`src/rtl/sensor_pkg.sv`:
```
// Shared command/response codes and state encodings for the sensor
// scheduler, UART framing and top-level glue.
package sensor_pkg;

  typedef enum logic [2:0] {
    ST_IDLE,
    ST_START,
    ST_WAIT_DHT,
    ST_RESPOND,
    ST_GUARD
  } state_t;

  typedef enum logic [1:0] {
    REQ_STATUS,
    REQ_TEMP,
    REQ_HUM
  } req_t;

  localparam logic [7:0] CMD_STATUS   = 8'h00;
  localparam logic [7:0] CMD_TEMP     = 8'h01;
  localparam logic [7:0] CMD_HUM      = 8'h02;
  localparam logic [7:0] CMD_SET_TEMP = 8'h03;
  localparam logic [7:0] CMD_SET_HUM  = 8'h04;
  localparam logic [7:0] CMD_CLR_TEMP = 8'h05;
  localparam logic [7:0] CMD_CLR_HUM  = 8'h06;

  localparam logic [7:0] RSP_STATUS   = 8'h07;
  localparam logic [7:0] RSP_HUM      = 8'h08;
  localparam logic [7:0] RSP_TEMP     = 8'h09;
  localparam logic [7:0] RSP_CLR_TEMP = 8'h0A;
  localparam logic [7:0] RSP_CLR_HUM  = 8'h0B;
  localparam logic [7:0] RSP_SET_TEMP = 8'h0C;
  localparam logic [7:0] RSP_SET_HUM  = 8'h0D;
  localparam logic [7:0] RSP_ERROR    = 8'h1F;
  localparam logic [7:0] RSP_BAD_CMD  = 8'hFF;

  function automatic int unsigned max_u(input int unsigned a, input int unsigned b);
    return (a > b) ? a : b;
  endfunction

endpackage

```
`src/rtl/cycle_timer.sv`:
```
// Saturating down-counter: load a value, count down while enabled,
// expired is high once the count reaches zero.
module cycle_timer #(
  parameter int unsigned WIDTH = 8
) (
  input  logic             clk,
  input  logic             rst,
  input  logic             load,
  input  logic [WIDTH-1:0] load_value,
  input  logic             count,
  output logic             expired
);

  logic [WIDTH-1:0] cnt_q, cnt_d;

  always_comb begin
    cnt_d = cnt_q;
    if (load) begin
      cnt_d = load_value;
    end else if (count && (cnt_q != '0)) begin
      cnt_d = cnt_q - 1'b1;
    end
  end

  always_ff @(posedge clk) begin
    if (rst) begin
      cnt_q <= '0;
    end else begin
      cnt_q <= cnt_d;
    end
  end

  assign expired = (cnt_q == '0);

endmodule

```
`src/rtl/sensor_scheduler.sv`:
```
// Arbitrates PC commands and round-robin continuous polling onto a single
// DHT reader, with a timeout per read and a guard interval between reads.
module sensor_scheduler
  import sensor_pkg::*;
#(
  parameter int unsigned GUARD_CYCLES   = 100000000,
  parameter int unsigned TIMEOUT_CYCLES = 1000000
) (
  input  logic       clk,
  input  logic       rst,
  input  logic       cmd_valid,
  input  logic [7:0] cmd_code,
  input  logic [4:0] cmd_addr,
  output logic       cmd_ready,
  output logic       dht_start,
  output logic [4:0] dht_index,
  input  logic       dht_done,
  input  logic       dht_error,
  input  logic [7:0] temp_int,
  input  logic [7:0] hum_int,
  output logic       rsp_valid,
  output logic [7:0] rsp_cmd,
  output logic [7:0] rsp_addr,
  output logic [7:0] rsp_value,
  input  logic       rsp_ready
);

  localparam int unsigned TMR_MAX = max_u(GUARD_CYCLES, TIMEOUT_CYCLES);
  localparam int unsigned TMR_W   = (TMR_MAX < 2) ? 1 : $clog2(TMR_MAX + 1);
  // Timer is loaded with N-1 so the state lasts exactly N cycles.
  localparam logic [TMR_W-1:0] GUARD_LOAD   = TMR_W'((GUARD_CYCLES > 0) ? GUARD_CYCLES - 1 : 0);
  localparam logic [TMR_W-1:0] TIMEOUT_LOAD = TMR_W'((TIMEOUT_CYCLES > 0) ? TIMEOUT_CYCLES - 1 : 0);

  state_t      state_q, state_d;
  req_t        req_q, req_d;
  logic [31:0] cont_temp_q, cont_temp_d;
  logic [31:0] cont_hum_q, cont_hum_d;
  logic [5:0]  scan_q, scan_d;
  logic [4:0]  dht_index_q, dht_index_d;
  logic        accessed_q, accessed_d;
  logic [7:0]  rsp_cmd_q, rsp_cmd_d;
  logic [7:0]  rsp_addr_q, rsp_addr_d;
  logic [7:0]  rsp_value_q, rsp_value_d;

  logic             tmr_load;
  logic [TMR_W-1:0] tmr_value;
  logic             tmr_count;
  logic             tmr_expired;

  logic [4:0] scan_idx;
  logic       scan_hum;
  logic       slot_set;

  assign scan_idx = scan_q[5:1];
  assign scan_hum = scan_q[0];
  assign slot_set = scan_hum ? cont_hum_q[scan_idx] : cont_temp_q[scan_idx];

  cycle_timer #(.WIDTH(TMR_W)) u_timer (
    .clk        (clk),
    .rst        (rst),
    .load       (tmr_load),
    .load_value (tmr_value),
    .count      (tmr_count),
    .expired    (tmr_expired)
  );

  always_comb begin
    state_d     = state_q;
    req_d       = req_q;
    cont_temp_d = cont_temp_q;
    cont_hum_d  = cont_hum_q;
    scan_d      = scan_q;
    dht_index_d = dht_index_q;
    accessed_d  = accessed_q;
    rsp_cmd_d   = rsp_cmd_q;
    rsp_addr_d  = rsp_addr_q;
    rsp_value_d = rsp_value_q;
    tmr_load    = 1'b0;
    tmr_value   = GUARD_LOAD;
    tmr_count   = 1'b0;

    unique case (state_q)
      ST_IDLE: begin
        if (cmd_valid) begin
          rsp_addr_d  = {3'b000, cmd_addr};
          rsp_value_d = 8'h00;
          accessed_d  = 1'b0;
          state_d     = ST_RESPOND;
          unique case (cmd_code)
            CMD_STATUS, CMD_TEMP, CMD_HUM: begin
              dht_index_d = cmd_addr;
              accessed_d  = 1'b1;
              state_d     = ST_START;
              req_d       = (cmd_code == CMD_STATUS) ? REQ_STATUS :
                            (cmd_code == CMD_TEMP)   ? REQ_TEMP : REQ_HUM;
            end
            CMD_SET_TEMP: begin
              cont_temp_d[cmd_addr] = 1'b1;
              rsp_cmd_d = RSP_SET_TEMP;
            end
            CMD_SET_HUM: begin
              cont_hum_d[cmd_addr] = 1'b1;
              rsp_cmd_d = RSP_SET_HUM;
            end
            CMD_CLR_TEMP: begin
              cont_temp_d[cmd_addr] = 1'b0;
              rsp_cmd_d = RSP_CLR_TEMP;
            end
            CMD_CLR_HUM: begin
              cont_hum_d[cmd_addr] = 1'b0;
              rsp_cmd_d = RSP_CLR_HUM;
            end
            default: rsp_cmd_d = RSP_BAD_CMD;
          endcase
        end else begin
          scan_d = scan_q + 6'd1;
          if (slot_set) begin
            dht_index_d = scan_idx;
            req_d       = scan_hum ? REQ_HUM : REQ_TEMP;
            accessed_d  = 1'b1;
            state_d     = ST_START;
          end
        end
      end

      ST_START: begin
        tmr_load  = 1'b1;
        tmr_value = TIMEOUT_LOAD;
        state_d   = ST_WAIT_DHT;
      end

      ST_WAIT_DHT: begin
        tmr_count = 1'b1;
        if (dht_done || tmr_expired) begin
          state_d     = ST_RESPOND;
          rsp_addr_d  = {3'b000, dht_index_q};
          rsp_cmd_d   = RSP_ERROR;
          rsp_value_d = 8'h00;
          if (dht_done && !dht_error) begin
            unique case (req_q)
              REQ_TEMP: begin
                rsp_cmd_d   = RSP_TEMP;
                rsp_value_d = temp_int;
              end
              REQ_HUM: begin
                rsp_cmd_d   = RSP_HUM;
                rsp_value_d = hum_int;
              end
              default: rsp_cmd_d = RSP_STATUS;
            endcase
          end
        end
      end

      ST_RESPOND: begin
        if (rsp_ready) begin
          if (accessed_q) begin
            tmr_load  = 1'b1;
            tmr_value = GUARD_LOAD;
            state_d   = ST_GUARD;
          end else begin
            state_d = ST_IDLE;
          end
        end
      end

      ST_GUARD: begin
        tmr_count = 1'b1;
        if (tmr_expired) begin
          state_d = ST_IDLE;
        end
      end

      default: state_d = ST_IDLE;
    endcase
  end

  always_ff @(posedge clk) begin
    if (rst) begin
      state_q     <= ST_IDLE;
      req_q       <= REQ_STATUS;
      cont_temp_q <= '0;
      cont_hum_q  <= '0;
      scan_q      <= '0;
      dht_index_q <= '0;
      accessed_q  <= 1'b0;
      rsp_cmd_q   <= '0;
      rsp_addr_q  <= '0;
      rsp_value_q <= '0;
    end else begin
      state_q     <= state_d;
      req_q       <= req_d;
      cont_temp_q <= cont_temp_d;
      cont_hum_q  <= cont_hum_d;
      scan_q      <= scan_d;
      dht_index_q <= dht_index_d;
      accessed_q  <= accessed_d;
      rsp_cmd_q   <= rsp_cmd_d;
      rsp_addr_q  <= rsp_addr_d;
      rsp_value_q <= rsp_value_d;
    end
  end

  // Handshake outputs are gated so they read zero while rst is held.
  assign cmd_ready = (state_q == ST_IDLE) && !rst;
  assign dht_start = (state_q == ST_START) && !rst;
  assign rsp_valid = (state_q == ST_RESPOND) && !rst;
  assign dht_index = dht_index_q;
  assign rsp_cmd   = rsp_cmd_q;
  assign rsp_addr  = rsp_addr_q;
  assign rsp_value = rsp_value_q;

endmodule

```
`config.mk`:
```
export PLATFORM = ihp-sg13g2
export DESIGN_NAME = sensor_scheduler
export DESIGN_NICKNAME = d
export VERILOG_FILES = /design/src/rtl/sensor_pkg.sv /design/src/rtl/cycle_timer.sv /design/src/rtl/sensor_scheduler.sv
export SDC_FILE = /design/constraint.sdc
export NUM_CORES = 1
export LEC_CHECK = 0
export BUFFER_PORTS_ARGS = -buffer_cell sg13g2_buf_2
export CAP_MARGIN = 20
export CORE_MARGIN = 17
export CORE_UTILIZATION = 60
export CTS_CLUSTER_DIAMETER = 40
export DETAILED_ROUTE_END_ITERATION = 6
export GPL_ROUTABILITY_DRIVEN = 0
export GPL_TIMING_DRIVEN = 0
export PLACE_DENSITY = 0.86
export SLEW_MARGIN = 25
export SYNTH_ARGS = -nofsm -noshare
export SYNTH_HDL_FRONTEND = slang
export SYNTH_SLANG_ARGS = --single-unit
```
`constraint.sdc`:
```
create_clock -name clk -period 1.95 [get_ports clk]
set_input_delay 0.0975 -clock clk [delete_from_list [all_inputs] [get_ports clk]]
set_output_delay 0.0975 -clock clk [all_outputs]
set_load 0.01 [all_outputs]
```
==> results of run 1 <==
worst paths after layout:
check / from / to / cells past startpoint
min: hum_int[5] / rsp_value[5] / 4
max: u_timer.cnt_q[1] / rsp_addr[4] / 12
min reg2reg: cont_hum_q[24] / cont_hum_q[24] / 2
max reg2reg: u_timer.cnt_q[1] / rsp_addr[4] / 12
sequential cells by signal, summed over array words and instances, names as in the netlist:
signal,count
accessed_q,1
cont_hum_q,32
cont_temp_q,32
dht_index,5
req_q,2
rsp_addr,5
rsp_cmd,6
rsp_value,8
scan_q,6
state_q,3
u_timer.cnt_q,27
through the flow:
stage	setup WS, ns	instances
after floorplan	0.473	937
after global placement	0.139	991
after detailed placement	-0.184	1043
after CTS	0.00790	1099
after global routing	-0.0727	1106
final	0.0330	1106
cell usage in the layout, fill, tap and decap left out, drive strengths merged, types with 2 or more instances in the layout:
cell type and count:
nor3 50, mux2 26, and3 4, dfrbpq 127, nor4 14, or2 7, and2 16, tielo 3
a22oi 10, a221oi 38, nand3 17, o21ai 20, dlygate4sd3 4, nand4 18, buf 238, tiehi 127
a21o 2, nor2 73, nand3b 6, nand2 76, nor2b 22, xnor2 9, nand2b 34, xor2 18
inv 50, or4 6, mux4 14, and4 3, a21oi 73
cell families after synthesis:
kind of cell           Yosys count  synth area share (%)
flip-flops                     127                  47.0
buffers and inverters          123                  6.68
other                            2                 0.110
XOR/XNOR                        27                  2.96
multiplexers                    40                  7.60
AND/OR/NAND/NOR                347                  23.9
AO/OA/AOI/OAI                  143                  11.8
cell type report:
type                       instances  share of cell area, %
clock buffer                      49                   8.98
buffer                            74                   3.73
tie                              130                   5.63
inverter                          49                   1.59
clock inverter                     1                 0.0325
sequential                       127                   37.2
timing repair buffer             119                   6.23
multi-input combinational        557                   36.7
worst max-delay path, delay by kind of cell (launching register included):
family,cells,cell delay (ns)
flops,1,0.19
compound gates,2,0.23
buf+inv,6,0.73
simple gates,4,0.63
routing by layer:
metal / vias to the layer above / part of all wire [%]
Metal4: 10 / 8.2
Metal5: - / 0.39
Metal2: 3203 / 50
Metal1: 3409 / -
Metal3: 413 / 41
repair_timing:
item,4_1_cts,5_1_grt
pin swaps,2,6
endpoints found under the setup margin,11,15
hold buffers,4,0
setup buffers,2,7
gates resized for setup,6,7
endpoints found under the hold margin,4,0
power by group:
part	internal (W)	total (W)	switching, W
Combinational	0.000452	0.00107	0.000621
Clock	0.00243	0.00341	0.000984
Sequential	0.00373	0.00381	0.0000805
Total	0.00662	0.00830	0.00169
==> impl_results.md, run 1 <==
- Top_reg_cell synth: dfrbpq_1
- Most common cell in the netlist: dfrbpq_1
- Largest net degree at the start of global routing: 17
- Post-synth cell types: 37
- CP max-delay cell: or4_1
- Via count: 7035
- Ant diodes: 0
- Violated checks: fanout limit
- Crit-path most repeated cell: buf_4
- GRT Metal2 Usage: around a third
- Tap cell count: 0
- Min Tclk post-route: 1.92 ns
- Clk pin slew, worst setup/hold paths: approximately 0.020 ns
- H-tree depth: 5
- Routed WL: 30.7 mm
- Fin. max-slew vios: 0
- Initial Utilization: 62.3%
- Worst Hold Slack: 0.0256 ns
- CTS tree: done
- Final period util: between 90% and 100%
- WL Metal4: 2.52 mm
- Reg area: 6220 um2
- Pwr dens: 496 nW/um2
- Grt peak-use layer: Metal2
- Placed Instance Area: approximately 15000 um2
- Synth cell count leaders: dfrbpq_1, nand2_1, a21oi_1, nor2_1, buf_1
- Synth Instances: 809
- FP Rows: 38
- Max-fanout violation count: 1
- TNS Setup: 0 ns
- Initial antenna violation count: 0
- Relative slew slack: between 80% and 90%
- Req. time, crit path: between 2 and 2.5 ns
- Worst Path Arrival: roughly 2.2 ns
- WL/cell: 27.8 um
- Synthesized area per cell: roughly 16 um2
- DRC marker count from the first detailed-route iteration: 559
- Worst-path maximum fanout: 8
- Cell taking the most area after synthesis: dfrbpq_1
- Max cap viols: 0
- First-pass GRT wire length: 47.3 mm
- CTS root buf: buf_8
- Leak pwr: ~400 nW
- Fin. Hold Viols: 0
- Peak supply drop: 9.22 mV
- Horiz. Die Dim: 182 um
- Fraction of layout cells with a size suffix above 1: around 14%
- Total power: 0.00830 W
- Crit-path max cell delay: ~0.23 ns
- Largest cells by area after synthesis: dfrbpq_1, a21oi_1, a221oi_1
- Pre-antenna DRT Iters: 5
- Status: finished with violations
- Crit start category: flop
- Reg2Reg Setup Slack: between 0.03 and 0.04 ns
- Metal4 usage in global routing: 1.24%
- DP HPWL: 21.3 mm
- Die area: ~33000 um2
- DIE HEIGHT: 182 um
- IO Port Bufs: between 50 and 60
- Worst setup EP type: flop
- Residual DRC: 0
- Overall Global Routing Usage: 12.4%
- Sequential area share after synthesis: 47.0%
- I/O Pins: 67
- Yosys top cell area share: between 40% and 50%
- Slew @ Worst Pin: a little under 0.4 ns
- Crit path cell chain: nor3_2 -> nand3b_1 -> buf_2 -> or4_1 -> buf_4 -> a221oi_1 -> buf_4 -> buf_4 -> buf_16 -> buf_2 -> nand2b_1 -> a21oi_2
- Clk sinks: 127
- Post-route ant nets: 0
- Clock latency at the later pin of the worst-skew pair: 0.38 ns
- Worst Hold Class: input pin to flop
- Longest Clk Path Bufs: 3
- Crit path kind: flop to flop
- Synthesized area: 13200 um2
- #FFs+latches synth: approximately 130
- Total congestion overflow: 0
- Syn-to-layout area delta: 26.6%
- Metal3 routed WL: about 13 mm
- Area occupied by multi-input gates: 6140 um2
- Fin area: 16700 um2
- CTS buffer count: 49
- Core Region: ~21000 um2
- Metal2 Wirelength: 15.4 mm
- Max Clock Freq: 522 MHz
- Fillers: 811
- Synth warn: 1
- Core Util, Final: 78.9%
- Clock Skew: ~0.016 ns
- Metal3 usage: a little under a fifth
- Final setup fails: 0
- Vias per cell: ~6.4
- Nets@finish: 1142
- Vias in the first global route: about 7000
(Power assumes the default switching activity.)
==> run 2: changes to the inputs <==
ABC_AREA = 1   (was default)
==> impl_results.md, run 2 <==
- Fin. Hold Viols: 0
- Fraction of layout cells with a size suffix above 1: 20.1%
- Final setup fails: 48
- Largest family of logic cells by synthesized area: simple AND/OR/NAND/NOR gates
- Relative slew slack: between 80% and 90%
- Horiz. Die Dim: 186 um
- I/O Pins: 67
- Largest registers in the final layout: cont_hum_q: 32 flops, cont_temp_q: 32 flops, u_timer.cnt_q: 27 flops
- Core Region: 22300 um2
- Reg2Reg Setup Slack: -0.39 ns
- Placed Instance Area: approximately 16000 um2
- Worst Hold Class: input pin to flop
- Max cap viols: 0
- DRC marker count from the first detailed-route iteration: 1318
- Vias in the first global route: 8626
- Pre-antenna DRT Iters: 5
- CTS tree: done
- Pwr dens: ~600 nW/um2
- Yosys top cell area share: a little under half
- Tap cell count: 0
- Crit start category: flop
- Sequential area share after synthesis: 45.2%
- Die area: 34400 um2
- Complex-gate fraction of the synthesized area: 15.5%
- Pre-CTS setup slack: -1.15 ns
- Overall Global Routing Usage: between 15 and 20%
- Synth warn: 1
- Xor and xnor fraction of the mapped netlist area: 1.05%
- CTS buffer count: 49
- Crit path kind: flop to flop
- Worst setup EP type: flop
- Fin area: 18600 um2
- Initial antenna violation count: 0
- Synthesized area: 13800 um2
- Min Tclk post-route: between 2 and 2.5 ns
- Clk sinks: between 100 and 150
- Nets@finish: about 1400
- Most frequent cells in the layout: tiehi, a21oi_1, dfrbpq_1
- Post-route ant nets: 0
- Max-fanout violation count: 1
- Fin. max-slew vios: 0
- Longest Clk Path Bufs: 3
- Top_reg_cell synth: dfrbpq_1
- RSZ-0062 raised after global routing: yes
- Vias per cell: 6.90
- Cell taking the most area after synthesis: dfrbpq_1
- IO Port Bufs: 61
- Synthesized area per cell: around 13 um2
- Clock latency at the later pin of the worst-skew pair: 0.37 ns
- Slew @ Worst Pin: 0.442 ns
- DP HPWL: 24.6 mm
- Total congestion overflow: 0
- Largest net degree at the start of global routing: 17
- Violated checks: fanout limit, setup timing
- #FFs+latches synth: 127
- Worst Path Arrival: 2.58 ns
- Max Clock Freq: 427 MHz
- Synth cell count leaders: nand2_1, a21oi_1, dfrbpq_1, inv_1, nor2_1
- Residual DRC: 0
- Routed WL: between 40 and 50 mm
- Final worst slack: -0.392 ns
- Clk pin slew, worst setup/hold paths: 0.03 ns
- Req. time, crit path: 2.19 ns
- DIE HEIGHT: 186 um
- FP Rows: 39
- CTS root buf: buf_8
- Simple-gate share of the synthesized area: approximately 29%
- Commonest non-fill, non-tap cell in the layout: tiehi
- Via count: 9551
- Final period util: 120%
- Leak pwr: 400 nW
- Syn-to-layout area delta: 35.3%
- First-pass GRT wire length: between 50 and 60 mm
- Post-synth cell types: 30
- Status: finished with violations
- Synth Instances: 1033
- H-tree depth: 5
- Peak supply drop: 17.5 mV
- Largest cells by area after synthesis: dfrbpq_1, a21oi_1, nand2_1
- Ant diodes: 0
- Clock Skew: 0.0106 ns
- Worst-path maximum fanout: 6
- Multiplexer share of the synthesized area: 0%
- WL/cell: about 32 um
- Most common cell in the netlist: nand2_1
- Initial Utilization: 61.8%
[run 2: cell types whose count changed after synthesis, moves of 23 or more]
cell	change
nand2b_1	-25
nand3_1	+48
nand2_1	+80
a221oi_1	-38
mux2_1	-26
a21oi_1	+77
nor3_1	+23
o21ai_1	+53
inv_1	+68
nor2_1	+36
[run 2: worst max-delay path: stages, from the launching register on]
cell	delay (ns)
dfrbpq_2	0.18
nor2_2	0.08
nand4_1	0.17
nor3_2	0.13
nand4_1	0.18
nor3_2	0.18
nand3_1	0.11
buf_2	0.11
nor3_2	0.12
nand3_1	0.11
buf_4	0.12
buf_1	0.09
buf_1	0.08
nand3_1	0.07
buf_2	0.12
nand2_2	0.14
nor2_2	0.16
nor3_2	0.07
[run 2: final timing paths]
check / end / cells after the start / from
worst max-delay path: rsp_cmd[6] / 17 / u_timer.cnt_q[0]
worst max register to register: rsp_cmd[6] / 17 / u_timer.cnt_q[0]
worst min-delay path: rsp_cmd[1] / 3 / rst
worst min register to register: cont_temp_q[0] / 2 / cont_temp_q[0]
[run 2: report_power, final]
group / switching [W] / internal [W]
sequential: 0.000190 / 0.00403
clock: 0.00106 / 0.00243
combinational: 0.00189 / 0.00161
total: 0.00314 / 0.00806
[run 2: per-stage QoR]
| stage | hold slack (ns) | setup TNS, ns | instances | util [%] | power (W) |
|---|---|---|---|---|---|
| detailed placement | 0.281 | -46.02 | 1281 | 70.4 | 0.00642 |
| CTS | 0.00615 | -9.03 | 1372 | 81.9 | 0.0106 |
| finish | 0.0772 | -14.96 | 1385 | 83.6 | 0.0112 |
| global route | 0.0547 | -19.86 | 1385 | 83.6 | 0.0115 |
| global placement | 0.278 | -31.39 | 1222 | 68.5 | 0.00628 |
| floorplan | 0.252 | -5.79 | 1161 | - | 0.00581 |
[run 2: cell families after synthesis]
| kind of cell | count (synthesis) |
|---|---|
| AO/OA/AOI/OAI | 232 |
| XOR/XNOR | 10 |
| buffers and inverters | 191 |
| flip-flops | 127 |
| other | 2 |
| AND/OR/NAND/NOR | 471 |
[run 2: repair_timing]
action	in CTS	in global routing
endpoints found under the setup margin	57	97
resized for setup	115	60
setup buffers	30	14
pin swaps	25	36
hold buffers	17	0
endpoints found under the hold margin	9	0
[run 2: layout make-up]
type,count,area [um2]
clock inverter,1,5.44
sequential,127,6230
inverter,117,644
timing repair buffer,178,2000
fill,709,3650
clock buffer,49,1500
tie,130,943
buffer,70,644
multi-input combinational,713,6670
[run 2: per-layer routing]
layer / up-vias / GRT usage (%) / routed length (um)
Metal5: - / 0.0617 / 262
Metal4: 47 / 2.27 / 7500
Metal3: 1043 / 22.2 / 16900
Metal2: 4345 / 38.7 / 19000
Metal1: 4116 / - / -
